--- src/rtl/mc_ctrl.sv ---
// Multicycle MIPS control FSM: sequences the datapath register enables and mux selects
// one instruction at a time, with a bounded-wait handshake to a shared memory.
module mc_ctrl #(
   parameter int unsigned WAIT_MAX = 255,
   parameter int unsigned CNT_W    = 8
) (
   input  logic       clk,
   input  logic       rst_n,
   input  logic [5:0] opcode,
   input  logic       zero,
   input  logic       mem_ready,
   output logic       mem_req,
   output logic       mem_we,
   output logic       iord,
   output logic       ir_we,
   output logic       mdr_we,
   output logic       ab_we,
   output logic       aluout_we,
   output logic       pc_we,
   output logic [1:0] pc_src,
   output logic       alu_src_a,
   output logic [1:0] alu_src_b,
   output logic [1:0] alu_op,
   output logic       reg_we,
   output logic       reg_dst,
   output logic       mem_to_reg,
   output logic       illegal,
   output logic       mem_err
);

   // state     | meaning
   // ----------+-----------------------------------------------
   // S_INIT    | post-reset idle cycle, all outputs low
   // S_FETCH   | read instruction at PC, write IR, PC += 4
   // S_DECODE  | load A/B, precompute branch target into ALUOut
   // S_MEMADR  | ALUOut = A + imm (lw/sw address)
   // S_MEMRD   | read data at ALUOut into MDR
   // S_MEMWB   | rt = MDR
   // S_MEMWR   | write B to memory at ALUOut
   // S_EXEC    | ALUOut = A op B (R-type)
   // S_ALUWB   | rd = ALUOut
   // S_BRANCH  | compare A/B, PC = ALUOut when equal
   // S_ADDIEX  | ALUOut = A + imm (addi)
   // S_ADDIWB  | rt = ALUOut
   // S_JUMP    | PC = jump target
   typedef enum logic [3:0] {
      S_INIT   = 4'd0,
      S_FETCH  = 4'd1,
      S_DECODE = 4'd2,
      S_MEMADR = 4'd3,
      S_MEMRD  = 4'd4,
      S_MEMWB  = 4'd5,
      S_MEMWR  = 4'd6,
      S_EXEC   = 4'd7,
      S_ALUWB  = 4'd8,
      S_BRANCH = 4'd9,
      S_ADDIEX = 4'd10,
      S_ADDIWB = 4'd11,
      S_JUMP   = 4'd12
   } state_t;

   localparam logic [5:0] OP_RTYPE = 6'h00;
   localparam logic [5:0] OP_LW    = 6'h23;
   localparam logic [5:0] OP_SW    = 6'h2B;
   localparam logic [5:0] OP_BEQ   = 6'h04;
   localparam logic [5:0] OP_ADDI  = 6'h08;
   localparam logic [5:0] OP_J     = 6'h02;

   localparam logic [CNT_W-1:0] WAIT_LIM = CNT_W'(WAIT_MAX);

   state_t           state_q, state_d;
   logic [CNT_W-1:0] cnt_q, cnt_d;
   logic             illegal_q, illegal_d;
   logic             mem_err_q, mem_err_d;
   logic             timeout;

   always_ff @(posedge clk or negedge rst_n) begin
      if (!rst_n) begin
         state_q   <= S_INIT;
         cnt_q     <= '0;
         illegal_q <= 1'b0;
         mem_err_q <= 1'b0;
      end else begin
         state_q   <= state_d;
         cnt_q     <= cnt_d;
         illegal_q <= illegal_d;
         mem_err_q <= mem_err_d;
      end
   end

   always_comb begin
      state_d    = state_q;
      illegal_d  = illegal_q;
      mem_err_d  = mem_err_q;
      timeout    = 1'b0;
      mem_req    = 1'b0;
      mem_we     = 1'b0;
      iord       = 1'b0;
      ir_we      = 1'b0;
      mdr_we     = 1'b0;
      ab_we      = 1'b0;
      aluout_we  = 1'b0;
      pc_we      = 1'b0;
      pc_src     = 2'd0;
      alu_src_a  = 1'b0;
      alu_src_b  = 2'd0;
      alu_op     = 2'd0;
      reg_we     = 1'b0;
      reg_dst    = 1'b0;
      mem_to_reg = 1'b0;

      case (state_q)
         S_INIT: state_d = S_FETCH;
         S_FETCH: begin
            mem_req   = 1'b1;
            alu_src_b = 2'd1;
            if (mem_ready) begin
               ir_we   = 1'b1;
               pc_we   = 1'b1;
               state_d = S_DECODE;
            end else if (cnt_q == WAIT_LIM) begin
               timeout = 1'b1;
            end
         end
         S_DECODE: begin
            alu_src_b = 2'd3;
            ab_we     = 1'b1;
            aluout_we = 1'b1;
            case (opcode)
               OP_LW, OP_SW: state_d = S_MEMADR;
               OP_RTYPE:     state_d = S_EXEC;
               OP_BEQ:       state_d = S_BRANCH;
               OP_ADDI:      state_d = S_ADDIEX;
               OP_J:         state_d = S_JUMP;
               default: begin
                  state_d   = S_FETCH;
                  illegal_d = 1'b1;
               end
            endcase
         end
         S_MEMADR: begin
            alu_src_a = 1'b1;
            alu_src_b = 2'd2;
            aluout_we = 1'b1;
            state_d   = (opcode == OP_LW) ? S_MEMRD : S_MEMWR;
         end
         S_MEMRD: begin
            mem_req = 1'b1;
            iord    = 1'b1;
            if (mem_ready) begin
               mdr_we  = 1'b1;
               state_d = S_MEMWB;
            end else if (cnt_q == WAIT_LIM) begin
               timeout = 1'b1;
            end
         end
         S_MEMWB: begin
            reg_we     = 1'b1;
            mem_to_reg = 1'b1;
            state_d    = S_FETCH;
         end
         S_MEMWR: begin
            mem_req = 1'b1;
            mem_we  = 1'b1;
            iord    = 1'b1;
            if (mem_ready) begin
               state_d = S_FETCH;
            end else if (cnt_q == WAIT_LIM) begin
               timeout = 1'b1;
            end
         end
         S_EXEC: begin
            alu_src_a = 1'b1;
            alu_op    = 2'd2;
            aluout_we = 1'b1;
            state_d   = S_ALUWB;
         end
         S_ALUWB: begin
            reg_we  = 1'b1;
            reg_dst = 1'b1;
            state_d = S_FETCH;
         end
         S_BRANCH: begin
            alu_src_a = 1'b1;
            alu_op    = 2'd1;
            pc_src    = 2'd1;
            pc_we     = zero;
            state_d   = S_FETCH;
         end
         S_ADDIEX: begin
            alu_src_a = 1'b1;
            alu_src_b = 2'd2;
            aluout_we = 1'b1;
            state_d   = S_ADDIWB;
         end
         S_ADDIWB: begin
            reg_we  = 1'b1;
            state_d = S_FETCH;
         end
         S_JUMP: begin
            pc_src  = 2'd2;
            pc_we   = 1'b1;
            state_d = S_FETCH;
         end
         default: state_d = S_INIT;
      endcase

      // A timed-out access fires no enable, so a FETCH retry reuses the same PC.
      if (timeout) begin
         state_d   = S_FETCH;
         mem_err_d = 1'b1;
      end

      if ((state_d != state_q) || timeout) begin
         cnt_d = '0;
      end else if (mem_req && !mem_ready) begin
         cnt_d = cnt_q + 1'b1;
      end else begin
         cnt_d = cnt_q;
      end
   end

   assign illegal = illegal_q;
   assign mem_err = mem_err_q;

endmodule

--- config.mk ---
export PLATFORM = asap7
export DESIGN_NAME = mc_ctrl
export DESIGN_NICKNAME = d
export VERILOG_FILES = /design/src/rtl/mc_ctrl.sv
export SDC_FILE = /design/constraint.sdc
export NUM_CORES = 1
export LEC_CHECK = 0
export ABC_AREA = 1
export BUFFER_PORTS_ARGS = -buffer_cell BUFx3_ASAP7_75t_R
export CORE_UTILIZATION = 40
export CORNER = TC
export CTS_CLUSTER_DIAMETER = 8
export CTS_CLUSTER_SIZE = 8
export DETAILED_ROUTE_END_ITERATION = 12
export PLACE_DENSITY_LB_ADDON = 0.08
export SLEW_MARGIN = 20
export SYNTH_ARGS = -nofsm -noshare
export SYNTH_HDL_FRONTEND = slang
export SYNTH_SLANG_ARGS = --single-unit
--- constraint.sdc ---
# times in ps, capacitances in fF
create_clock -name clk -period 292 [get_ports clk]
set_input_delay 14.6 -clock clk [delete_from_list [all_inputs] [get_ports clk]]
set_output_delay 14.6 -clock clk [all_outputs]
set_load 1 [all_outputs]
# ---- After elaboration in Yosys (flattened, before gate mapping)
# Index checks and enable logic that the tools add are counted.
dict set report classes {
  add_sub_neg 1
  mul 0
  div 0
  n_lt_le_gt_ge 0
  n_eq_ne 19
  shift 0
  n_mux 28
  bitwise 1
  n_reduce_logical 16
}
# op count
set ops {}
lappend ops {{one-hot mux 4 bit (8 select lines)} 1}
lappend ops {{equality test 4 bit, second input constant} 5}
lappend ops {{one-hot mux 4 bit (5 select lines)} 1}
lappend ops {{equality test 4 x 3 -> 1 bit, second input constant} 4}
lappend ops {{two-way mux 4 bit} 4}
lappend ops {{two-way mux 8 bit} 2}
lappend ops {{two-way mux 1 bit} 15}
lappend ops {{equality test 6 bit, second input constant} 2}
lappend ops {{OR reduction 6 bit} 2}
lappend ops {{adder 8 x 1 -> 8 bit, second input constant} 1}
lappend ops {{equality test 4 x 2 -> 1 bit, second input constant} 2}
lappend ops {{equality test 8 bit, second input constant} 1}
lappend ops {{one-hot mux 2 bit (2 select lines)} 2}
lappend ops {{OR reduction 4 bit} 2}
lappend ops {{equality test 6 x 2 -> 1 bit, second input constant} 1}
lappend ops {{equality test 6 x 3 -> 1 bit, second input constant} 1}
lappend ops {{equality test 6 x 4 -> 1 bit, second input constant} 1}
lappend ops {{zero test 6 bit} 1}
lappend ops {{one-hot mux 2 bit (3 select lines)} 1}
lappend ops {{OR reduction 2 bit} 3}
lappend ops {{OR reduction 3 bit} 2}
lappend ops {{equality test 4 x 1 -> 1 bit, second input constant} 1}
lappend ops {{zero test 4 bit} 1}
lappend ops {{inequality test 4 bit} 1}
lappend ops {{8 further kinds} 8}
dict set report word_totals {
  register_bits 14
  latchBits 0
  mem_bits_rw 0
  rom_bits 0
  memories 0
}

# ---- Longest topological paths before layout
# Gate-level depths: netlist (run 1).
dict set report logic_depth {
  word_depth 8
  mapped_depth 12
  mapped_depth_nobuf 10
}

# ---- Worst setup path after synthesis (run 1)
# OpenSTA, ideal clock, no wires.
dict set report synth_path {
  path_type {register to register}
  from {register state_q[2]}
  to {register cnt_q[1]}
  setup_time_ps 22.7
  t_arrival_ps 289.2
  t_required_ps 269.3
  path_slack_ps -19.8
  path_stages_with_launch 11
  path_buffers 1
  cell_sequence {DFFASRHQNx1 > NAND2x2 > INVx5 > NAND2x2 > NAND2x2 > NAND3x2 > OAI21x1 > AOI21x1 > OAI21x1 > BUFx12f > NOR3x2}
}
dict set report synth_via {
  word_cells_on_any_way 27
  classes_between {eq/ne (13); mux (8); reduce/logical (6)}
}
# item line
set synth_lines {}
lappend synth_lines {{from (decl)} 71} ;# state_t state_q, state_d;
lappend synth_lines {{from (signal assigned)} 84} ;# state_q <= state_d;
lappend synth_lines {{equality test 4 x 3 -> 1 bit or equality test 4 x 1 -> 1 bit (tied branches)} 112} ;# case (state_q)
lappend synth_lines {{OR reduction 3 bit (no source line) *} -}
lappend synth_lines {{two-way mux 1 bit *} 112}
lappend synth_lines {{via mem_req} 12} ;# output logic mem_req,
lappend synth_lines {{logical AND 1 bit *} 216} ;# end else if (mem_req && !mem_ready) begin
lappend synth_lines {{nonzero test 2 bit (no source line) *} -}
lappend synth_lines {{to (signal assigned)} 85} ;# cnt_q <= cnt_d;
lappend synth_lines {{to (decl)} 72} ;# logic [CNT_W-1:0] cnt_q, cnt_d;
# Mark *: on every way through the listed nets, which the timed path passes. The rest lies on a longest branch.
# A chain may end at the register's enable or synchronous reset.

# ---- Worst setup path after layout (run 1)
dict set report layout_path {
  from {register state_q[3]}
  to {register cnt_q[0]}
}
dict set report layout_via {
  elab_chain_len 7
  word_cells_on_any_way 27
  classes_between {eq/ne (13); mux (8); reduce/logical (6)}
}
# item line
set layout_lines {}
lappend layout_lines {{equality test 4 bit (tied with other cells)} 112}
lappend layout_lines {{OR reduction 6 bit (no source line) or OR reduction 3 bit (tied branches)} -}
lappend layout_lines {{one-hot mux 4 bit (8 select lines) or two-way mux 1 bit (tied branches)} -}
lappend layout_lines {{two-way mux 4 bit} 209} ;# if (timeout) begin
lappend layout_lines {{inequality test 4 bit} 214} ;# if ((state_d != state_q) || timeout) begin
lappend layout_lines {{logical OR 1 bit *} 214}
lappend layout_lines {{two-way mux 8 bit *} 214}
lappend layout_lines {{via cnt_d[0]} 72}
# Marked as above.

==> flow_summary.yaml, run 1 <==
route:
  wirelength_um: 402
  wl_m2_um: 161
  post_drt_wl_per_cell_um: 1.42
  drt-vias-per-instance: 5.29
  drt_iter0_drc: 11
  postRouteAntennaNets: 0
  dr_total_vias: 1497
  firstDrtPassIters: 3
  wl_m3_um: 194
  wl_m4_um: 31
  drc_errors: 0
critical_path:
  cp-startpoint: "state_q[3]"
  crit_family: "simple AND/OR/NAND/NOR gates"
  critPathMaxFanout: 5
  crit_top_cell: "NAND2x2"
  critPathKind: "flip-flop to flip-flop"
  critPathCaptureType: "flip-flop"
  slowest_stage: "DFFASRHQNx1"
  worst-endpoint-required_ps: 317
  worstPathCellList: "BUFx3 -> NAND2x2 -> INVx5 -> NAND2x2 -> NAND2x2 -> NAND3x2 -> NOR2x2 -> NOR3x1 -> OAI21x1 -> BUFx6f -> NOR3x2"
  cp.buffers_inverters: 3
  crit_arrival_ps: 325
  max_stage_delay_ps: 73
  r2r_start: "state_q[3]"
  crit_path_start_kind: "flip-flop"
timing:
  layout_min_cycle_time_ps: 300
  slew_violations: 0
  rsz0062_at_grt: "true"
  timing.final.crit_share: 1.03
  slew_headroom: 0.795
  max_freq_mhz: 3330
  finalHoldViolCount: 1
  skew_ps: 4.16
  hold_ws_ps: -0.0515
  setup_viol: 8
  worst_pin_slew_ps: 65.7
  tns_ps: -61.2
  setup_ws_ps: -8.26
cts:
  numCtsBuffers: 3
  clock_sinks: 14
  cts_tree: "built"
  clk_pin_slew_ps: 27
  clock_path_buffers: 2
  htreeDepth: 1
  clock_latency_ps: 43
  root_buffer: "BUFx2"
synth:
  synthArstFlopShare: 1.00
  syn_area_um2: 21.4
  ys_warn_count: 1
  synthFlopType: "DFFASRHQNx1"
  synth_cell_types: 32
  syn_inst: 154
  synth-seq-cells: 14
  ys_seq_area_frac: 0.247
  syn_avg_cell_area_um2: 0.139
placed_design:
  portBuffers: 29
  place_hpwl_um: 352
  gp_congestion: 0.515
status:
  status: "finished with violations"
  violations: "negative hold slack, negative setup slack"
power_and_ir_drop:
  sequentialPowerShare: 0.119
  combPwrFrac: 0.804
  p_leak_nw: 25.1
  powerDensity_nw_per_um2: 18200
  fin_total_pwr_mw: 0.533
  clkPwrFrac: 0.076
  peakVddDrop_mv: 5.22
  p_sw_frac: 0.500
  p_switching_mw: 0.266
  intPower_mw: 0.266
cells_and_area:
  seq_area_um2: 5.31
  n_fill_cell: 265
  antennaDiodeCount: 0
  drive_gt1_frac: 0.498
  synthToLayoutAreaGrowth_pct: 36.5
  multi_input_area_um2: 14.0
  post-route-util: 0.572
  nets: 242
global_routing:
  grt_max_degree: 15
  grt_pass1_wl_um: 700
  gr-usage-all-layers: 0.0620
  grt-ovfl-total: 0
  grt_pass1_vias: 1578
floorplan:
  core_area_um2: 51.2
  start_util: 0.419
  die_area_um2: 86.9
  io_pins: 30
  dieWidth_um: 9.32
  die_h_um: 9.32
  num_rows: 26
hold_path:
  hold_path.class: "primary input to async pin"
flow_run:
  drv_cap: 0
==> flip-flops by register name (all words and copies together), names as in the netlist <==
| register | count |
|---|---|
| mem_err | 1 |
| cnt_q | 8 |
| state_q | 4 |
| illegal | 1 |
==> final timing paths <==
| path | end | slack, ps | cells past startpoint |
|---|---|---|---|
| min | state_q[3] | -0.05 | 3 |
| max | cnt_q[0] | -8 | 11 |
| min reg2reg | mem_err | 55 | 1 |
| max reg2reg | cnt_q[0] | -8 | 11 |
| min in group clk | state_q[1] | 6 | 4 |
| max in group asynchronous | cnt_q[0] | 268 | 3 |
==> power groups by stage <==
stage	clock, mW	sequential (mW)	combinational (mW)
after floorplan	0	0.0675	0.297
after global placement	0	0.0649	0.424
after detailed placement	0	0.0651	0.425
after CTS	0.0415	0.0638	0.429
after global routing	0.0433	0.0642	0.449
final	0.0406	0.0637	0.429
==> what timing repair did <==
| action | CTS | global route |
|---|---|---|
| setup buffers | 1 | 1 |
| hold endpoints to repair | 14 | 0 |
| resized for setup | 0 | 1 |
| hold buffers | 2 | 0 |
| pin swaps | 1 | 0 |
| setup endpoints to repair | 8 | 9 |
==> per-layer routing <==
metal,global-route usage,part of all wire,up-vias
M7,0,0,-
M1,-,-,613
M5,0.0171,0.035,0
M2,0.145,0.40,800
M4,0.0216,0.077,20
M3,0.119,0.48,64
M6,0,0,0
==> cell type report <==
type | count | area share
inverter | 25 | 0.0463
clock buffer | 4 | 0.0134
timing repair buffer | 65 | 0.207
multi-input combinational | 109 | 0.479
sequential | 14 | 0.181
tie | 14 | 0.0209
tap | 52 | 0.0518
==> Yosys cell counts, types with 5 or more instances <==
cell          n  area share
AND2x2        6       0.024
AOI21x1       7       0.038
DFFASRHQNx1  14        0.25
INVx1        17       0.035
NAND2x1      18       0.073
NAND2x2       5       0.034
NAND3x1       6       0.045
NOR2x1       21       0.086
NOR2x2        6       0.041
NOR3x2        8        0.11
OAI21x1      10       0.054
XOR2x2        5       0.037
==> per-stage QoR <==
stage	cell area [µm²]	cells	setup WS, ps	hold WS [ps]
floorplan	22.0	167	-18.2	-6.56
global placement	28.5	275	-4.49	16.2
detailed placement	28.5	275	-10.0	16.3
CTS	29.1	282	-8.62	0.978
global route	29.3	283	-18.7	1.44
finish	29.3	283	-8.26	-0.0515
==> worst register-to-register path, stage by stage, from the launching register on <==
cell	delay (ps)
DFFASRHQNx1	73
BUFx3	30
NAND2x2	19
INVx5	12
NAND2x2	14
NAND2x2	18
NAND3x2	22
NOR2x2	21
NOR3x1	17
OAI21x1	15
BUFx6f	28
NOR3x2	13
==> layout by cell type (no fill, tap or decap), drive strengths merged, types with 2 or more instances in the layout <==
cell       Yosys  final
BUF            5     69
NOR2          27     27
INV           25     25
NAND2         23     23
DFFASRHQN     14     14
TIEHI          1     14
OAI21         10     10
NOR3           9      9
NAND3          8      8
AOI21          7      7
AND2           6      6
XOR2           5      5
AND3           2      2
OA21           2      2
XNOR2          2      2
AO21           2      2
==> cell families (layout without fill, tap and decap cells) <==
family / count (synthesis) / after routing / share of synthesized area
xor gates and xnor gates: 7 / 7 / 0.0523
and+or+nand+nor: 78 / 78 / 0.468
DFF: 14 / 14 / 0.247
buffers and inverters: 30 / 94 / 0.0993
AOI/OAI and AO/OA: 24 / 24 / 0.131
other: 1 / 14 / 0.00204
Note: power is estimated with default switching activity, not from simulation.
==> run 2, diff against run 1 <==
--- a/config.mk
+++ b/config.mk
@@ -7,6 +7,7 @@
 export LEC_CHECK = 0
 export ABC_AREA = 1
 export BUFFER_PORTS_ARGS = -buffer_cell BUFx3_ASAP7_75t_R
+export CORE_ASPECT_RATIO = 1.75
 export CORE_UTILIZATION = 40
 export CORNER = TC
 export CTS_CLUSTER_DIAMETER = 8
==> flow_summary.yaml, run 2 (synthesis gave the netlist of run 1 again) <==
power_and_ir_drop:
  fin_total_pwr_mw: 0.563
  sequentialPowerShare: 0.112
  clkPwrFrac: 0.049
  p_sw_frac: 0.490
  powerDensity_nw_per_um2: 18100
  p_leak_nw: 27.4
  p_switching_mw: 0.276
  peakVddDrop_mv: 11.1
  combPwrFrac: 0.839
  intPower_mw: 0.287
critical_path:
  r2r_start: "state_q[2]"
  critPathCaptureType: "flip-flop"
  rrSetupSlack_ps: 0.4
  rr_worst_depth: 12
  cp-startpoint: "state_q[2]"
  worst-endpoint-required_ps: 328
  critPathKind: "flip-flop to flip-flop"
  critPathMaxFanout: 6
  crit_path_start_kind: "flip-flop"
  crit_arrival_ps: 328
cells_and_area:
  post-route-cell-area_um2: 31.1
  regMostFlops: "cnt_q"
  synthToLayoutAreaGrowth_pct: 45.1
  top_regs: "cnt_q x8, state_q x4"
  largest_reg_flops: 8
  drive_gt1_frac: 0.531
  post-route-util: 0.598
  antennaDiodeCount: 0
  mostFrequentLayoutCells: "65 x BUFx3, 21 x NOR2x1, 17 x INVx1, 15 x NAND2x1"
  nets: 255
  mostFrequentLayoutCell: "BUFx3"
  n_fill_cell: 313
  stdcell_count: 313
floorplan:
  start_util: 0.412
  num_rows: 35
  core_area_um2: 52.1
  io_pins: 30
  dieWidth_um: 7.54
  die_h_um: 11.7
  die_area_um2: 88.1
timing:
  layout_min_cycle_time_ps: 292
  skew_ps: 2.65
  slew_headroom: 0.811
  finalHoldViolCount: 0
  slew_violations: 0
  tns_ps: 0
  setup_ws_ps: 0.400
  max_freq_mhz: 3430
  worst_pin_slew_ps: 60.6
  setup_viol: 0
  timing.final.crit_share: 0.999
  hold_ws_ps: 2.00
  rsz0062_at_grt: "true"
placed_design:
  gp_congestion: 0.567
  dp_cells: 297
  portBuffers: 29
  placed_area_um2: 29.5
  place_hpwl_um: 373
  dp_slack_ps: -5.90
cts:
  clock_sinks: 14
  clk_pin_slew_ps: 24
  clock_path_buffers: 2
  cts_tree: "built"
  numCtsBuffers: 3
  root_buffer: "BUFx2"
  htreeDepth: 1
  clock_latency_ps: 41
route:
  drc_errors: 0
  postRouteAntennaNets: 0
  wl_m2_um: 141
  wirelength_um: 425
  drt_iter0_drc: 12
  drt-vias-per-instance: 4.98
  wl_m3_um: 251
  post_drt_wl_per_cell_um: 1.36
  wl_m4_um: 17
  dr_total_vias: 1560
  firstDrtPassIters: 2
global_routing:
  gr-usage-all-layers: 0.0625
  grt_pass1_vias: 1613
  grt_pass1_wl_um: 714
  grt-ovfl-total: 0
  grt_max_degree: 15
hold_path:
  hold_path.class: "primary input to async pin"
flow_run:
  drv_cap: 0
status:
  status: "finished, final reports clean"
-- run 2: cell types whose count changed in the layout (fill, tap and decap cells not counted), sizes merged --
cell,previous run,this run
BUF,69,81
-- run 2: critical path, stage by stage, from the launching register on --
cell and delay, ps:
DFFASRHQNx1 63, BUFx6f 25, NAND2x2 19, INVx5 11, NAND2x2 16, NAND2x2 17, NAND3x2 25, NOR2x2 21
INVx4 11, AOI21x1 11, OAI21x1 18, BUFx6f 31, NOR3x2 13
-- run 2: layout make-up --
class / count / area (µm²) / area share
tie: 14 / 0.612 / 0.0197
multi-input combinational: 109 / 14.1 / 0.455
clock buffer: 3 / 0.219 / 0.00703
sequential: 14 / 5.31 / 0.171
tap: 70 / 2.04 / 0.0656
inverter: 25 / 1.39 / 0.0445
timing repair buffer: 78 / 7.41 / 0.238
-- run 2: final timing paths --
kind,endpoint
worst max-delay path,cnt_q[0]
min in group clk,state_q[1]
max in group asynchronous,state_q[0]
worst max register to register,cnt_q[0]
worst min-delay path,cnt_q[1]
worst min register to register,mem_err
-- run 2: metal layers --
| metal | vias up | share of wire | global-route usage |
|---|---|---|---|
| M5 | 0 | 0.033 | 0.0237 |
| M6 | 0 | 0 | 0 |
| M4 | 12 | 0.040 | 0.0130 |
| M7 | - | 0 | 0 |
| M1 | 638 | - | - |
| M3 | 42 | 0.59 | 0.150 |
| M2 | 868 | 0.33 | 0.112 |
-- run 2: what timing repair did --
item,CTS,global route
hold buffers,2,0
hold endpoints to repair,14,0
setup buffers,3,9
gates resized for setup,5,1
pin swaps,6,8
endpoints found under the setup margin,9,9
-- run 2: power groups by stage --
stage,logic (mW),registers [mW],clock network [mW]
after floorplan,0.297,0.0675,0
after global placement,0.433,0.0646,0
after detailed placement,0.434,0.0646,0
after CTS,0.445,0.0632,0.0281
after global routing,0.492,0.0637,0.0297
final,0.472,0.0631,0.0275
==> run 3, diff against run 2 <==
--- a/config.mk
+++ b/config.mk
@@ -14,6 +14,7 @@
 export CTS_CLUSTER_SIZE = 8
 export DETAILED_ROUTE_END_ITERATION = 12
 export PLACE_DENSITY_LB_ADDON = 0.08
+export SETUP_SLACK_MARGIN = 15.0
 export SLEW_MARGIN = 20
 export SYNTH_ARGS = -nofsm -noshare
 export SYNTH_HDL_FRONTEND = slang
==> constraint.sdc (replaced) <==
# times in ps, capacitances in fF
create_clock -name clk -period 250 [get_ports clk]
set_input_delay 12.5 -clock clk [delete_from_list [all_inputs] [get_ports clk]]
set_output_delay 12.5 -clock clk [all_outputs]
set_load 1 [all_outputs]
==> flow_summary.yaml, run 3 (synthesis gave the netlist of run 1 again) <==
floorplan:
  num_rows: 35
  core_area_um2: 52.1
  die_h_um: 11.7
  dieWidth_um: 7.54
  io_pins: 30
  die_area_um2: 88.1
  start_util: 0.412
global_routing:
  grt_pass1_vias: 1741
  grt_max_degree: 15
  grt_pass1_wl_um: 748
  grt-ovfl-total: 0
  gr-usage-all-layers: 0.0662
cells_and_area:
  largest_reg_flops: 8
  mostFrequentLayoutCells: "69 x BUFx3, 24 x BUFx6f, 18 x NOR2x1, 15 x INVx1"
  post-route-cell-area_um2: 33.8
  antennaDiodeCount: 0
  regMostFlops: "cnt_q"
  synthToLayoutAreaGrowth_pct: 57.4
  mostFrequentLayoutCell: "BUFx3"
  post-route-util: 0.648
  stdcell_count: 330
  drive_gt1_frac: 0.588
  nets: 272
  top_regs: "cnt_q x8, state_q x4"
hold_path:
  hold_path.class: "primary input to async pin"
power_and_ir_drop:
  p_sw_frac: 0.487
  p_leak_nw: 33.6
  sequentialPowerShare: 0.111
  fin_total_pwr_mw: 0.677
  peakVddDrop_mv: 10.0
  p_switching_mw: 0.330
  powerDensity_nw_per_um2: 20100
  combPwrFrac: 0.843
  intPower_mw: 0.347
  clkPwrFrac: 0.046
route:
  post_drt_wl_per_cell_um: 1.35
  postRouteAntennaNets: 0
  drt-vias-per-instance: 4.79
  dr_total_vias: 1581
  drc_errors: 0
  drt_iter0_drc: 14
  wirelength_um: 446
  firstDrtPassIters: 2
timing:
  setup_viol: 23
  setup_ws_ps: -53.8
  slew_headroom: 0.805
  finalHoldViolCount: 0
  slew_violations: 0
  max_freq_mhz: 3290
  layout_min_cycle_time_ps: 304
  timing.final.crit_share: 1.22
  worst_pin_slew_ps: 62.3
  hold_ws_ps: 0.813
  rsz0062_at_grt: "true"
  skew_ps: 3.44
  tns_ps: -746
critical_path:
  worst-endpoint-required_ps: 273
  max_stage_delay_ps: 82
  crit_arrival_ps: 327
  slowest_stage: "DFFASRHQNx1"
  critPathCaptureType: "flip-flop"
  cp.buffers_inverters: 2
  critPathKind: "flip-flop to flip-flop"
  critPathMaxFanout: 4
  worstPathCellList: "INVx2 -> NOR2x2 -> NAND2x2 -> NAND2x2 -> NAND3x2 -> NOR2x2 -> NOR3x1 -> OAI21x1 -> BUFx3 -> NOR3x2"
  crit_family: "simple AND/OR/NAND/NOR gates"
  crit_path_start_kind: "flip-flop"
cts:
  htreeDepth: 1
  clock_latency_ps: 41
  root_buffer: "BUFx2"
  clock_path_buffers: 2
  clock_sinks: 14
  cts_tree: "built"
  numCtsBuffers: 3
  clk_pin_slew_ps: 24
placed_design:
  dp_slack_ps: -58.5
  dp_cells: 315
  gp_congestion: 0.546
  portBuffers: 29
  place_hpwl_um: 388
  placed_area_um2: 31.1
status:
  status: "finished with violations"
  violations: "negative setup slack"
flow_run:
  drv_cap: 0
run 3: changes by cell type in the layout (fill, tap and decap cells not counted), moves of 2 or more:
cell | previous run | this run
INVx2 | 2 | 4
NOR2x1 | 21 | 18
BUFx3 | 65 | 69
INVx1 | 17 | 15
BUFx6f | 10 | 24
NAND2x2 | 8 | 10
NAND2x1 | 15 | 13
NOR2x2 | 6 | 9
run 3: worst paths after layout:
path	from	end	slack [ps]	depth (start not counted)
min reg2reg	mem_err	mem_err	59	1
max reg2reg	state_q[3]	cnt_q[7]	-54	10
max in group asynchronous	rst_n	cnt_q[7]	229	3
max	state_q[3]	cnt_q[7]	-54	10
min	rst_n	cnt_q[0]	0.8	3
min in group clk	mem_ready	state_q[1]	20	5
run 3: worst reg2reg max path, stage delays in order (launching register included):
cell         delay [ps]
DFFASRHQNx1          82
INVx2                25
NOR2x2               21
NAND2x2              20
NAND2x2              18
NAND3x2              20
NOR2x2               20
NOR3x1               20
OAI21x1              16
BUFx3                30
NOR3x2               12
run 3: what timing repair did:
item	in CTS	in global routing
resized for setup	20	8
setup buffers	12	4
endpoints found under the hold margin	14	0
setup endpoints to repair	29	31
hold buffers	2	0
pin swaps	7	2
run 3: cell type report:
| class | count | area [µm²] |
|---|---|---|
| Fill cell | 289 | 18.3 |
| Multi-Input combinational cell | 109 | 14.5 |
| Timing Repair Buffer | 95 | 9.68 |
| Sequential cell | 14 | 5.31 |
| Tap cell | 70 | 2.04 |
| Inverter | 25 | 1.40 |
| Tie cell | 14 | 0.612 |
| Clock buffer | 3 | 0.219 |
run 3: power groups by stage:
stage               registers [mW]  clock network (mW)  logic, mW
CTS                         0.0752              0.0316      0.557
detailed placement          0.0768                   0      0.515
finish                      0.0752              0.0313      0.570
global route                0.0760              0.0338      0.593
floorplan                   0.0791                   0      0.349
global placement            0.0768                   0      0.513
run 3: per-layer routing:
metal  track usage  wire length (µm)  share of wire  vias to the layer above
M1               -                 -              -                      672
M2           0.109               139           0.31                      859
M3           0.169               277           0.62                       40
M4          0.0139                17          0.038                       10
M5          0.0223                11          0.025                        0
M6               0                 0              0                        0
M7               0                 0              0                        -
